`src/rtl/operand_scoreboard_pkg.sv`:
```
// ---------------------------------------------------------------------------
// operand_scoreboard_pkg
// Shared CPU encodings for operand-use timing (tuse), result-ready timing
// (tnew), and the in-flight writer entry tracked by the operand scoreboard.
// ---------------------------------------------------------------------------
package operand_scoreboard_pkg;

    localparam int REG_W = 5;

    // Stage in which a source operand is consumed, counted from D.
    localparam logic [1:0] TUSE_D    = 2'd0;
    localparam logic [1:0] TUSE_E    = 2'd1;
    localparam logic [1:0] TUSE_M    = 2'd2;
    localparam logic [1:0] TUSE_NONE = 2'd3;

    // Cycles after entering E until a result exists.
    localparam logic [1:0] TNEW_E = 2'd0;
    localparam logic [1:0] TNEW_M = 2'd1;
    localparam logic [1:0] TNEW_W = 2'd2;

    typedef struct packed {
        logic             we;
        logic [REG_W-1:0] dst;
        logic [1:0]       cnt;
    } sb_entry_t;

    localparam sb_entry_t SB_EMPTY = '0;

    // Remaining-cycles counter ages by one stage, never below zero.
    function automatic logic [1:0] cnt_dec(input logic [1:0] c);
        return (c == 2'd0) ? 2'd0 : c - 2'd1;
    endfunction

    // An illegal tnew of 3 behaves like a load.
    function automatic logic [1:0] tnew_clamp(input logic [1:0] t);
        return (t > TNEW_W) ? TNEW_W : t;
    endfunction

endpackage

```
`src/rtl/operand_scoreboard_forward.sv`:
```
// ---------------------------------------------------------------------------
// operand_forward
// Per-operand hazard lookup and forwarding mux.
// Ports:
//   ent_e_i/ent_m_i/ent_w_i  scoreboard entries of E, M, W
//   reg_i, tuse_i            source register and its use stage
//   grf_data_i               GRF read data for reg_i
//   fwd_e_i/fwd_m_i/fwd_w_i  per-stage result buses
//   value_o                  forwarded operand value
//   hazard_o                 operand cannot be supplied in time
// ---------------------------------------------------------------------------
module operand_forward
    import operand_scoreboard_pkg::*;
#(
    parameter int DW = 32
) (
    input  sb_entry_t        ent_e_i,
    input  sb_entry_t        ent_m_i,
    input  sb_entry_t        ent_w_i,
    input  logic [REG_W-1:0] reg_i,
    input  logic [1:0]       tuse_i,
    input  logic [DW-1:0]    grf_data_i,
    input  logic [DW-1:0]    fwd_e_i,
    input  logic [DW-1:0]    fwd_m_i,
    input  logic [DW-1:0]    fwd_w_i,
    output logic [DW-1:0]    value_o,
    output logic             hazard_o
);

    logic          hit;
    logic [1:0]    hit_cnt;
    logic [DW-1:0] hit_data;

    // Youngest matching writer wins, even when an older copy is already ready.
    always_comb begin
        hit      = 1'b0;
        hit_cnt  = 2'd0;
        hit_data = '0;
        if (ent_e_i.we && ent_e_i.dst == reg_i) begin
            hit      = 1'b1;
            hit_cnt  = ent_e_i.cnt;
            hit_data = fwd_e_i;
        end else if (ent_m_i.we && ent_m_i.dst == reg_i) begin
            hit      = 1'b1;
            hit_cnt  = ent_m_i.cnt;
            hit_data = fwd_m_i;
        end else if (ent_w_i.we && ent_w_i.dst == reg_i) begin
            hit      = 1'b1;
            hit_cnt  = ent_w_i.cnt;
            hit_data = fwd_w_i;
        end
    end

    // When 0 < cnt <= tuse the value is not yet valid, but a later stage
    // will re-forward it before use, so no stall is needed.
    always_comb begin
        value_o  = grf_data_i;
        hazard_o = 1'b0;
        if (tuse_i != TUSE_NONE && reg_i != '0 && hit) begin
            if (hit_cnt > tuse_i) begin
                hazard_o = 1'b1;
            end else if (hit_cnt == 2'd0) begin
                value_o = hit_data;
            end
        end
    end

endmodule

```
`src/rtl/operand_scoreboard.sv`:
```
// ---------------------------------------------------------------------------
// operand_scoreboard
// D-stage operand scoreboard: drives the GRF read addresses, tracks the
// in-flight writers of E/M/W, returns forwarded rs/rt values and raises
// stall when an operand will not be ready when it is needed.
// Ports:
//   clk, reset                 clock, asynchronous active-high reset
//   issue_valid, dst, dst_we,
//   tnew                       D-stage instruction's write description
//   rs, rt, tuse_rs, tuse_rt   D-stage source operands and use stages
//   grf_a1/grf_a2              GRF read addresses (= rs/rt)
//   grf_rd1/grf_rd2            GRF asynchronous read data
//   fwd_e/m/w_data             result buses of E, M, W
//   rs_val/rt_val              forwarded operand values
//   stall                      hold PC/D, insert bubble into E
// ---------------------------------------------------------------------------
module operand_scoreboard
    import operand_scoreboard_pkg::*;
#(
    parameter int NREG = 32,
    parameter int DW   = 32
) (
    input  logic             clk,
    input  logic             reset,
    input  logic             issue_valid,
    input  logic [REG_W-1:0] rs,
    input  logic [REG_W-1:0] rt,
    input  logic [1:0]       tuse_rs,
    input  logic [1:0]       tuse_rt,
    input  logic [REG_W-1:0] dst,
    input  logic             dst_we,
    input  logic [1:0]       tnew,
    output logic [REG_W-1:0] grf_a1,
    output logic [REG_W-1:0] grf_a2,
    input  logic [DW-1:0]    grf_rd1,
    input  logic [DW-1:0]    grf_rd2,
    input  logic [DW-1:0]    fwd_e_data,
    input  logic [DW-1:0]    fwd_m_data,
    input  logic [DW-1:0]    fwd_w_data,
    output logic [DW-1:0]    rs_val,
    output logic [DW-1:0]    rt_val,
    output logic             stall
);

    sb_entry_t e_q, m_q, w_q;
    sb_entry_t e_d, m_d, w_d;
    logic      haz_rs, haz_rt;
    logic      dst_real;

    assign grf_a1 = rs;
    assign grf_a2 = rt;

    // Register 0 never creates a dependency; out-of-range numbers are ignored.
    assign dst_real = (dst != '0) && (int'({27'b0, dst}) < NREG);

    operand_forward #(.DW(DW)) u_fwd_rs (
        .ent_e_i    (e_q),
        .ent_m_i    (m_q),
        .ent_w_i    (w_q),
        .reg_i      (rs),
        .tuse_i     (tuse_rs),
        .grf_data_i (grf_rd1),
        .fwd_e_i    (fwd_e_data),
        .fwd_m_i    (fwd_m_data),
        .fwd_w_i    (fwd_w_data),
        .value_o    (rs_val),
        .hazard_o   (haz_rs)
    );

    operand_forward #(.DW(DW)) u_fwd_rt (
        .ent_e_i    (e_q),
        .ent_m_i    (m_q),
        .ent_w_i    (w_q),
        .reg_i      (rt),
        .tuse_i     (tuse_rt),
        .grf_data_i (grf_rd2),
        .fwd_e_i    (fwd_e_data),
        .fwd_m_i    (fwd_m_data),
        .fwd_w_i    (fwd_w_data),
        .value_o    (rt_val),
        .hazard_o   (haz_rt)
    );

    assign stall = ~reset & (haz_rs | haz_rt);

    // A stalled D instruction stays upstream; E receives a bubble instead.
    always_comb begin
        if (stall) begin
            e_d = SB_EMPTY;
        end else begin
            e_d.we  = issue_valid & dst_we & dst_real;
            e_d.dst = dst;
            e_d.cnt = tnew_clamp(tnew);
        end
        m_d     = e_q;
        m_d.cnt = cnt_dec(e_q.cnt);
        w_d     = m_q;
        w_d.cnt = cnt_dec(m_q.cnt);
    end

    // Old W retires each edge; the GRF takes over that value.
    always_ff @(posedge clk or posedge reset) begin
        if (reset) begin
            e_q <= SB_EMPTY;
            m_q <= SB_EMPTY;
            w_q <= SB_EMPTY;
        end else begin
            e_q <= e_d;
            m_q <= m_d;
            w_q <= w_d;
        end
    end

endmodule
```
`config.mk`:
```
export PLATFORM = asap7
export DESIGN_NAME = operand_scoreboard
export DESIGN_NICKNAME = d
export VERILOG_FILES = /design/src/rtl/operand_scoreboard_pkg.sv /design/src/rtl/operand_scoreboard_forward.sv /design/src/rtl/operand_scoreboard.sv
export SDC_FILE = /design/constraint.sdc
export NUM_CORES = 1
export LEC_CHECK = 0
export BUFFER_PORTS_ARGS = -buffer_cell BUFx2_ASAP7_75t_R
export CAP_MARGIN = 20
export CORE_MARGIN = 2
export CORE_UTILIZATION = 35
export CORNER = WC
export CTS_BUF_LIST = BUFx16f_ASAP7_75t_R
export CTS_CLUSTER_SIZE = 25
export DETAILED_ROUTE_END_ITERATION = 6
export SLEW_MARGIN = 20
export SYNTH_ARGS = -nofsm -noshare
export SYNTH_HDL_FRONTEND = slang
export SYNTH_HIERARCHICAL = 1
export SYNTH_MINIMUM_KEEP_SIZE = 0
export SYNTH_SLANG_ARGS = --single-unit
```
`constraint.sdc`:
```
# times in ps, capacitances in fF
create_clock -name clk -period 780 [get_ports clk]
set_input_delay 156 -clock clk [delete_from_list [all_inputs] [get_ports clk]]
set_output_delay 156 -clock clk [all_outputs]
set_load 1 [all_outputs]
```
-- Word level (Yosys, flattened, before mapping)
Cells that the tools add are included.
- register bits: 24
- input port bits: 185
- output and inout port bits: 75
- logic and storage cells: 76
- $add $sub $neg: 2
- order comparisons: 3
- equal/unequal tests: 8
- muxes and demuxes: 32
- bitwise operators: 5
- reductions and logical operators: 17
- operator list (operator ; count):
    $mux 32 ; 12
    $eq 5x5->1 ; 6
    $mux 2 ; 9
    $reduce_bool 5->1 ; 3
    $logic_and 1x1->1 ; 10
    $mux 1 ; 10
    $logic_not 2->1 ; 4
    $mux 8 ; 1
    $gt 2x2->1 ; 2
    $ne 2x2->1 const B ; 2
    $sub 2x1->2 const B ; 2
    $and 1x1->1 ; 3
    $gt 2x2->1 const B ; 1
    $not 1->1 ; 1
    $or 1x1->1 ; 1

-- Depth between registers and ports, before layout
Gate-level depths: netlist of the first run.
- depth in word-level cells: 11
- mapped depth: 14
- mapped depth without buffers: 9

-- Hierarchy
Netlist of the first run, hierarchy kept.
- modules (own cells, without submodules) (module ; times used ; cells each ; area each (µm²) ; sequential area each (µm²)):
    operand_forward ; 2 ; 322 ; 36.494 ; 0.000
    operand_scoreboard ; 1 ; 80 ; 12.962 ; 9.098

-- Least setup slack after synthesis of the first run
No wires, ideal clock.
- path kind: input to output
- start: input rs[4]
- end: output stall
- arrival: 576.7 ps
- data required time: 624.0 ps
- setup slack: 47.3 ps
- stages on the path: 12
- buffers on the path: 4
- path through: XNOR2x1 -> OA211x2 -> BUFx6f -> AND3x1 -> BUFx6f -> AO221x1 -> BUFx6f -> BUFx3 -> AND4x1 -> AO21x1 -> NOR2x1 -> NOR2x1
- cells in the longest elaborated chain, start to end: 10
- elaborated cells between the ends (all ways): 20
- classes of those cells: 1 x order compare; 3 x eq/ne; 8 x mux; 2 x bitwise; 6 x reduce/logical
- RTL lines (element ; line ; RTL):
    from (decl) ; operand_scoreboard.sv:26 ; input logic [REG_W-1:0] rs,
    $eq 5x5->1 ; operand_scoreboard_forward.sv:47 ; end else if (ent_w_i.we && ent_w_i.dst == reg_i) begin
    $logic_and 1x1->1 ; operand_scoreboard_forward.sv:47 ;
    $mux 2 ; operand_scoreboard_forward.sv:47 ;
    $mux 2 ; operand_scoreboard_forward.sv:43 ; end else if (ent_m_i.we && ent_m_i.dst == reg_i) begin
    $mux 2 ; operand_scoreboard_forward.sv:39 ; if (ent_e_i.we && ent_e_i.dst == reg_i) begin
    $gt 2x2->1 ; operand_scoreboard_forward.sv:60 ; if (hit_cnt > tuse_i) begin
    $mux 1 ; operand_scoreboard_forward.sv:60 ;
    $mux 1 * ; operand_scoreboard_forward.sv:59 ; if (tuse_i != TUSE_NONE && reg_i != '0 && hit) begin
    net haz_rs ; operand_scoreboard.sv:47 ; logic haz_rs, haz_rt;
    $or 1x1->1 * ; operand_scoreboard.sv:84 ; assign stall = ~reset & (haz_rs | haz_rt);
    $and 1x1->1 * ; operand_scoreboard.sv:84 ;
    to (decl) ; operand_scoreboard.sv:42 ; output logic stall
Mark *: on every way through the listed nets, which the timed path passes. The rest lies on a longest branch.

-- Worst setup path after layout of the first run
- start: input rt[4]
- end: output rt_val[17]
- cells in the longest elaborated chain, start to end: 9
- elaborated cells between the ends (all ways): 23
- classes of those cells: 1 x order compare; 3 x eq/ne; 12 x mux; 7 x reduce/logical
- RTL lines (element ; line ; RTL):
    from (decl) ; operand_scoreboard.sv:27 ; input logic [REG_W-1:0] rt,
    $eq 5x5->1 ; operand_scoreboard_forward.sv:47 ;
    $logic_and 1x1->1 ; operand_scoreboard_forward.sv:47 ;
    $mux 2 ; operand_scoreboard_forward.sv:47 ;
    $mux 2 ; operand_scoreboard_forward.sv:43 ;
    $mux 2 ; operand_scoreboard_forward.sv:39 ;
    $logic_not 2->1 ; operand_scoreboard_forward.sv:62 ; end else if (hit_cnt == 2'd0) begin
    $mux 32 ; operand_scoreboard_forward.sv:62 ;
    $mux 32 ; operand_scoreboard_forward.sv:60 ;
    $mux 32 * ; operand_scoreboard_forward.sv:59 ;
    to (decl) ; operand_scoreboard.sv:41 ; output logic [DW-1:0] rt_val,
Every way passes the cells marked *; elsewhere a longest branch is shown, timed or not.

==> results of run 1 <==
==> cells by family (layout without fill, tap and decap cells) <==
group | count (synthesis) | count (layout) | synth area share
AO/OA/AOI/OAI | 418 | 418 | 0.5985
buffers and inverters | 139 | 348 | 0.1164
AND/OR/NAND/NOR | 112 | 112 | 0.1221
XOR/XNOR | 30 | 30 | 0.05666
flip-flops | 24 | 24 | 0.1059
other | 1 | 24 | 0.0005089
==> critical path, stage by stage <==
cell and delay (ps):
BUFx2 39, XOR2x2 49, OR4x1 67, OA21x2 41, AO221x2 66, BUFx2 55, AO222x2 68, AO21x2 39
BUFx2 33
==> timing repair <==
action	4_1_cts	5_1_grt
pin swaps	0	1
cloned	0	1
setup buffers	0	0
endpoints found under the setup margin	1	1
hold buffers	0	0
gates resized for setup	1	7
==> cell type report <==
class	count	area, um^2
fillers	1329	133.0
multi-input cells	560	66.83
repair buffers	304	24.06
flip-flops and latches	24	9.098
well taps	114	3.324
inverters	40	1.779
tie cells	24	1.050
clock buffers	3	0.9623
clock inverters	1	0.07290
==> stage by stage <==
step | power (W) | hold WS, ps
floorplan | 0.00007414 | 72.17
global placement | 0.0001017 | 77.61
finish | 0.0001340 | 79.59
CTS | 0.0001342 | 79.74
detailed placement | 0.0001020 | 80.16
global route | 0.0001386 | 82.01
==> layout by cell type (no fill, tap or decap), types with 8 or more instances in the layout <==
cell type	synthesis	final
AND2x2	12	12
AND3x1	54	54
AND4x1	16	16
AO21x1	68	68
AO21x2	54	54
AO222x2	64	64
AO31x2	8	8
BUFx2	80	274
BUFx6f	13	19
DFFASRHQNx1	24	24
INVx1	40	38
OA21x2	140	140
OA22x2	58	58
OR2x2	10	10
TIEHIx1	1	24
XNOR2x2	16	16
XOR2x2	10	10
==> metal layers <==
metal | track usage | vias up
M1 | - | 3284
M2 | 0.2054 | 4736
M3 | 0.1617 | 729
M4 | 0.02937 | 200
M5 | 0.06158 | 0
M6 | 0 | 0
M7 | 0 | -
==> sequential cells by signal, indices dropped and copies added (netlist names) <==
name  count
e_q       8
m_q       8
w_q       8
==> power breakdown <==
group / switching [W] / internal (W)
clock network: 0.0000110 / 0.0000213
registers: 0.000000580 / 0.0000230
logic: 0.0000315 / 0.0000454
==> worst max path at each step <==
stage | startpoint | end | slack, ps | cells past startpoint
2_1_floorplan | rs[4] | stall | 47 | 12
3_3_place_gp | rt[0] | stall | -5 | 11
3_5_place_dp | rt[0] | stall | -5 | 11
4_1_cts | rs[0] | stall | 2 | 11
5_1_grt | rt[4] | rt_val[17] | 0.2 | 9
6_report | rt[4] | rt_val[17] | 9 | 9
==> flow_summary.yaml, run 1 <==
min_path:
  min_from: "e_q[7]"
  hold_depth: 1
  min_to: "m_q[7]"
  hp-class: "reg -> reg"
global_routing:
  grtUsageTotal: 0.09272
  grt_pass1_wl_um: 4605
  grt-ovfl-total: 0
  grt_pass1_vias: 7847
  grt_max_degree: 49
worst_setup_path:
  path_class: "in -> out"
  worstPathMaxFanout: 9
  r2r_start: "m_q[2]"
  critPathArrivalTime_ps: 615
  reg2reg_to: "e_q[0]"
  r2r_slack_ps: 163
  reg2regPathDepth: 11
  critPathRequiredTime_ps: 624
  end_kind: "primary output"
  start_kind: "input pin"
drt:
  vias: 8949
  wl_um: 3233
  m3_length_um: 1333
  initialDrtViolationCount: 305
  top_layer_used: "M5"
  drc: 0
  drt-pass1-iter-count: 4
  viasPerCell: 8.364
  drtAntennaViolNets: 0
  wl_m4_um: 360
  wl_m2_um: 1164
  wire_per_inst_um: 3.021
sta:
  fin_crit_ps: 770.8
  relSlewSlack: 0.4678
  setup_viol: 0
  finalSetupTns_ps: 0
  finalHoldViolCount: 0
  fin_crit_sh: 0.9882
  fin_ws_ps: 9.239
  rsz0062_at_grt: "false"
  max_freq_mhz: 1297
  worst_pin_slew_ps: 170.3
  skew_ps: 2.160
  final_max_slew_viol_count: 0
place:
  placed_area_um2: 105.8
  gp_congestion: 0.5885
  dp_hpwl_um: 2556
  dpl_worst_slack_ps: -4.756
  port_buffers: 259
  place_inst: 1065
floorplanning:
  die_y_um: 19.67
  die-area_um2: 386.9
  die_w_um: 19.67
  ios: 260
  initial_utilization: 0.3579
  num_rows: 57
  core_area_um2: 240.2
cells_and_area:
  nets: 1142
  area_growth_pct: 24.70
  drive_above_1_share: 0.7291
  final_area_um2: 107.2
  post-route-util: 0.4462
  diodes: 0
  instances_no_fill: 1070
logic_synthesis:
  synth_seq_cells: 24
  post-synth-top-count-cell: "OA21x2"
  seq_area_frac_synth: 0.1059
  synth_common_cells: "OA21x2, BUFx2, AO21x1"
  netlist_top_cells_area: "OA21x2, AO222x2, DFFASRHQNx1"
  synth_flop_cell: "DFFASRHQNx1"
  async_reset_ff_frac: 1.000
  avgSynthCellArea_um2: 0.1187
  synth_cell_type_count: 32
  yosys.area.top_type: "OA21x2"
  synth_warnings: 34
  netlist_instances: 724
  synth_area_um2: 85.95
  netlist.area_leader.share: 0.1662
clocking:
  cts_tree: "built"
  cts_buffer_depth: 2
  clkLatencyLatePin_ps: 51
  ctsRootBufferMaster: "BUFx16f"
  path_clk_slew_ps: 16
  cts_sinks: 24
  htreeDepth: 1
  cts_made_buffers: 3
pwr:
  peakVddDrop_v: 0.001108
  powerDensity_nw_per_um2: 1251
  leakagePower_nw: 1374
outcome:
  status: "completed"
job:
  drv_cap: 0
Power figures use the tool's default switching activity.
==> inputs of run 2 (changes only) <==
Settings changed: PLACE_DENSITY set to 0.66, SYNTH_HIERARCHICAL 1 to not set, SYNTH_MINIMUM_KEEP_SIZE 0 to not set.
==> run 2 against run 1 <==
The flow now finishes with violations (negative setup slack). Non-clock buffer count decreased by 2. Clock skew increased by 0.10 ps. Power decreased by 20%. Worst setup slack got worse by 10 ps. Maximum frequency decreased by 1.3%. Design area decreased by 25%. Sequential share of layout area increased by 2.9 points. Cell count decreased by 26%. Routed wire length decreased by 30%. Combinational power decreased by 35%. Global-route usage decreased by 0.062 points. Largest power group unchanged.
==> flow_summary.yaml, run 2 <==
outcome:
  status: "complete, but fails checks"
  violations: "negative setup slack"
place:
  place_inst: 781
  dp_hpwl_um: 1917
  port_buffers: 259
  dpl_worst_slack_ps: -7.119
  placed_area_um2: 76.33
  gp_congestion: 0.6027
clocking:
  cts_sinks: 24
  ctsRootBufferMaster: "BUFx16f"
  htreeDepth: 1
  cts_buffer_depth: 2
  path_clk_slew_ps: 15
  clkLatencyLatePin_ps: 51
  cts_tree: "built"
  cts_made_buffers: 3
  postCtsHoldBufs: 0
worst_setup_path:
  crit_path_end: "rt_val[28]"
  worst-path-buf-inv: 3
  critPathMostFrequentCell: "OA211x2"
  r2r_start: "m_q[6]"
  start_kind: "flop"
  reg2regPathDepth: 10
  critPathRequiredTime_ps: 624
  startpoint: "m_q[5]"
  slowest_stage: "DFFASRHQNx1"
  cp_num_cells: 10
  path_class: "reg -> out"
  cpPeakStageDelay_ps: 114
  cp_top_family: "compound AO/OA/AOI/OAI gates"
  r2r_slack_ps: 151
  worstPathMaxFanout: 32
  critPathArrivalTime_ps: 625
  end_kind: "primary output"
  path_cells: "BUFx6f -> XNOR2x1 -> OR4x1 -> OR3x1 -> AO31x2 -> OA211x2 -> BUFx12f -> OA211x2 -> AO21x2 -> BUFx2"
  reg2reg_to: "e_q[3]"
global_routing:
  grtUsageTotal: 0.09209
  grt_max_degree: 34
  grt_pass1_vias: 5526
  grt_pass1_wl_um: 3259
  grt-ovfl-total: 0
min_path:
  hp-class: "reg -> reg"
cells_and_area:
  area_growth_pct: 43.05
  drive_above_1_share: 0.7112
  post-route-util: 0.5118
  fillCellCount: 827
  instances_no_fill: 795
  diodes: 0
  nets: 890
  layout_commonest_cell: "BUFx2"
  final_area_um2: 79.99
  largest_registers: "e_q: 8 flops, m_q: 8 flops, w_q: 8 flops"
  final_cell_mix: "BUFx2, OA211x2, AO221x1"
floorplanning:
  initial_utilization: 0.3578
  die_w_um: 16.64
  num_rows: 46
  die_y_um: 16.64
  ios: 260
  die-area_um2: 276.9
  core_area_um2: 156.3
pwr:
  peakVddDrop_v: 0.0008473
  leakagePower_nw: 1018
  powerDensity_nw_per_um2: 1332
logic_synthesis:
  synth_cell_type_count: 39
  yosys.area.top_type: "AO221x1"
  synth_warnings: 1
  seq_area_frac_synth: 0.1627
  netlist.area_leader.share: 0.1695
  post-synth-top-count-cell: "OA211x2"
  async_reset_ff_frac: 1.000
  netlist_top_cells_area: "AO221x1, DFFASRHQNx1, OA211x2"
  netlist_instances: 430
  synth_flop_cell: "DFFASRHQNx1"
  synth_area_um2: 55.91
  synth_seq_cells: 24
  avgSynthCellArea_um2: 0.1300
  synth_common_cells: "OA211x2, AO221x1, AO21x2"
sta:
  fin_crit_ps: 780.9
  setup_viol: 7
  rsz0062_at_grt: "true"
  final_max_slew_viol_count: 0
  skew_ps: 2.260
  finalHoldViolCount: 0
  worst_pin_slew_ps: 160.0
  fin_ws_ps: -0.8748
  fin_crit_sh: 1.001
  relSlewSlack: 0.5001
  max_freq_mhz: 1281
drt:
  wl_m4_um: 326
  wire_per_inst_um: 2.859
  wl_um: 2273
  wl_m2_um: 789
  m3_length_um: 930
  viasPerCell: 7.815
  initialDrtViolationCount: 256
  drtAntennaViolNets: 0
  drt-pass1-iter-count: 4
  vias: 6213
  drc: 0
job:
  drv_cap: 0
## run 2: final cells by class
type	count	area (um^2)	area share
multi-input cells	322	40.74	0.5093
repair buffers	302	24.23	0.3030
flip-flops and latches	24	9.098	0.1137
well taps	92	2.683	0.03354
inverters	28	1.225	0.01531
tie cells	24	1.050	0.01312
clock buffers	3	0.9623	0.01203
## run 2: what timing repair did
| action | in CTS | in global routing |
|---|---|---|
| endpoints found under the setup margin | 57 | 65 |
| setup buffers | 0 | 9 |
| resized for setup | 3 | 61 |
| gates cloned | 0 | 2 |
| pin swaps | 1 | 6 |
## run 2: metal layers
metal / GRT usage / part of all wire
M2: 0.1935 / 0.35
M3: 0.1657 / 0.41
M4: 0.03914 / 0.14
M5: 0.05537 / 0.10
M6: 0 / 0
M7: 0 / 0
## run 2: per-stage QoR
stage / hold slack, ps / setup TNS, ps / total power (W)
finish: 81.64 / -3.982 / 0.0001066
global route: 85.10 / -390.1 / 0.0001099
CTS: 80.91 / 0 / 0.0001040
detailed placement: 80.96 / -208.2 / 0.00007322
global placement: 78.81 / -6.098 / 0.00007269
floorplan: 78.32 / 0 / 0.00005118
## run 2: worst reg2reg max path: cells and delay by family (launching register included)
kind	cells	stage delay, ps
and+or+nand+nor	2	95
DFF	1	107
buffers and inverters	3	135
AOI/OAI and AO/OA	3	149
xor gates and xnor gates	1	68
adders and majority gates	1	44
## run 2: cell families after synthesis
group,after synthesis,synth area share
other cells,1,0.0007823
simple gates,58,0.1095
xor+xnor,45,0.1306
compound gates,218,0.4845
flops,24,0.1627
fa+ha+maj,1,0.002347
buf+inv,83,0.1095
## run 2: worst min-delay path by stage
stage                      start  endpoint  slack, ps  depth (start not counted)
after global placement    m_q[1]    w_q[1]         79                          1
final                     m_q[1]    w_q[1]         82                          1
after detailed placement  m_q[1]    w_q[1]         81                          1
after CTS                 m_q[1]    w_q[1]         81                          1
after global routing      m_q[1]    w_q[1]         85                          1
after floorplan           m_q[1]    w_q[1]         78                          1
## run 2: report_power, final
group / total [W] / switching (W) / internal (W) / leakage, nW
combinational: 0.0000508 / 0.0000189 / 0.0000311 / 940
sequential: 0.0000251 / 0.00000206 / 0.0000230 / 56.7
clock: 0.0000306 / 0.00000980 / 0.0000208 / 21.2
==> inputs of run 3 (changes only) <==
Settings changed: CELL_PAD_IN_SITES_DETAIL_PLACEMENT set to 1, CELL_PAD_IN_SITES_GLOBAL_PLACEMENT set to 1, CORE_UTILIZATION 35 to 34, PLACE_DENSITY 0.66 to not set, PLACE_DENSITY_LB_ADDON set to 0.15.
==> run 3 against run 2 <==
The run now ends clean. Clock power is 4% higher. Cell count is 1.4% higher. Maximum frequency is 0.31% higher. Critical path depth increased by 1. Clock-buffer cell count did not move. Clock skew increased by 1.3 ps. Hold slack got worse by 0.88 ps. Power increased by 2.3%. Die area grew 2.2%. Global-route usage is 0.50 points higher. Largest cell class unchanged.
==> flow_summary.yaml, run 3 (same netlist as run 2, synthesis figures left out) <==
outcome:
  status: "completed"
place:
  port_buffers: 259
  dpl_worst_slack_ps: -5.974
  gp_congestion: 0.5874
  place_inst: 787
  dp_hpwl_um: 1986
  placed_area_um2: 76.95
pwr:
  swShare: 0.2969
  p_seq_frac: 0.230
  pwr-share-comb: 0.478
  pwr-share-clk: 0.293
  peakVddDrop_v: 0.0009200
  powerDensity_nw_per_um2: 1344
  leakagePower_nw: 1052
  p_int_w: 0.00007558
  p_sw_w: 0.00003236
global_routing:
  grtUsageTotal: 0.09712
  grt_pass1_wl_um: 3488
  grt_use_m4: 0.03842
  grt_max_degree: 34
  grt-busiest-layer: "M2"
  m3_usage: 0.1885
  grt_util_m2: 0.1982
  grt_pass1_vias: 5875
  grt-ovfl-total: 0
clocking:
  cts_sinks: 24
  cts_tree: "built"
  ctsRootBufferMaster: "BUFx16f"
  path_clk_slew_ps: 18
  htreeDepth: 1
  clkLatencyLatePin_ps: 53
  cts_made_buffers: 3
  cts_buffer_depth: 2
drt:
  drtAntennaViolNets: 0
  wl_um: 2478
  drc: 0
  initialDrtViolationCount: 296
  vias: 6320
  drt-pass1-iter-count: 4
  wire_per_inst_um: 3.074
  viasPerCell: 7.841
sta:
  fin_ws_ps: 1.577
  relSlewSlack: 0.4661
  setup_viol: 0
  finalSetupTns_ps: 0
  fin_crit_sh: 0.9980
  final_max_slew_viol_count: 0
  finalHoldViolCount: 0
  max_freq_mhz: 1285
  rsz0062_at_grt: "true"
  worst_pin_slew_ps: 170.9
  holdWs_ps: 80.77
  skew_ps: 3.579
  fin_crit_ps: 778.4
floorplanning:
  num_rows: 46
  initial_utilization: 0.3533
  die_w_um: 16.82
  die_y_um: 16.82
  core_area_um2: 158.3
  ios: 260
  die-area_um2: 283.0
worst_setup_path:
  path_cells: "BUFx3 -> XOR2x2 -> AND4x1 -> AND4x1 -> OA31x2 -> AOI211x1 -> BUFx6f -> BUFx6f -> OA211x2 -> AO21x2 -> BUFx2"
  cpPeakStageDelay_ps: 111
  reg2reg_to: "e_q[0]"
  critPathRequiredTime_ps: 624
  critPathArrivalTime_ps: 622
  slowest_stage: "DFFASRHQNx1"
  end_kind: "primary output"
  worstPathMaxFanout: 8
  path_class: "reg -> out"
  r2r_slack_ps: 146
  start_kind: "flop"
  r2r_start: "e_q[3]"
  reg2regPathDepth: 9
cells_and_area:
  fillCellCount: 1174
  area_growth_pct: 45.03
  drive_above_1_share: 0.7185
  nets: 900
  instances_no_fill: 806
  largest_registers: "e_q: 8 flops, m_q: 8 flops, w_q: 8 flops"
  final_cell_mix: "BUFx2, OA211x2, AO221x1"
  final_area_um2: 81.09
  layout_commonest_cell: "BUFx2"
  diodes: 0
min_path:
  min_to: "w_q[1]"
  hold_depth: 1
  hp-class: "reg -> reg"
  min_from: "m_q[1]"
job:
  drv_cap: 0
-- run 3: changes by cell type in the layout (fill, tap and decap cells not counted), sizes merged --
cell  change
INV       +1
BUF      +10
-- run 3: per-stage QoR --
step                total power (W)  utilization
finish                    0.0001090       0.5123
global route              0.0001120       0.5123
floorplan                0.00005118            -
CTS                       0.0001075       0.5032
global placement         0.00007313       0.4862
detailed placement       0.00007388       0.4862
-- run 3: critical path, delay by kind of cell, from the launching register on --
kind | cells | cell delay [ps]
XOR/XNOR | 1 | 48
flip-flops | 1 | 111
AND/OR/NAND/NOR | 2 | 100
AO/OA/AOI/OAI | 4 | 160
buffers and inverters | 4 | 147
-- run 3: worst max-delay path by stage --
stage            endpoint  startpoint  depth (start not counted)  slack (ps)
6_report       rs_val[16]      m_q[5]                         11           2
5_1_grt        rs_val[25]      m_q[5]                         11          -9
4_1_cts        rs_val[23]       rs[3]                         11          -4
3_5_place_dp    rt_val[7]       rt[3]                         10          -6
3_3_place_gp    rt_val[7]       rt[3]                         10          -4
2_1_floorplan   rt_val[0]       rt[3]                         10          60
-- run 3: power groups by stage --
stage                     sequential (W)  combinational [W]  clock [W]
after floorplan                0.0000251          0.0000261          0
after global placement         0.0000256          0.0000475          0
after detailed placement       0.0000257          0.0000482          0
after CTS                      0.0000250          0.0000506  0.0000319
after global routing           0.0000251          0.0000544  0.0000325
final                          0.0000250          0.0000520  0.0000319
-- run 3: cell type report --
class | count | area [um^2] | share of cell area
Multi-Input combinational cell | 322 | 40.77 | 0.5027
Timing Repair Buffer | 312 | 25.25 | 0.3114
Sequential cell | 24 | 9.098 | 0.1122
Tap cell | 92 | 2.683 | 0.03308
Inverter | 28 | 1.225 | 0.01510
Tie cell | 24 | 1.050 | 0.01294
Clock buffer | 3 | 0.9623 | 0.01187
Clock inverter | 1 | 0.05832 | 0.0007192
-- run 3: metal layers --
metal	wire length, um	vias to the layer above
M7	0	-
M6	0	0
M5	236	0
M4	300	172
M3	1078	537
M2	863	3391
M1	-	2220
-- run 3: timing repair --
| action | in CTS | in global routing |
|---|---|---|
| hold buffers | 0 | 0 |
| setup endpoints to repair | 63 | 64 |
| pin swaps | 13 | 12 |
| cloned | 2 | 1 |
| gates resized for setup | 31 | 31 |
| setup buffers | 6 | 6 |
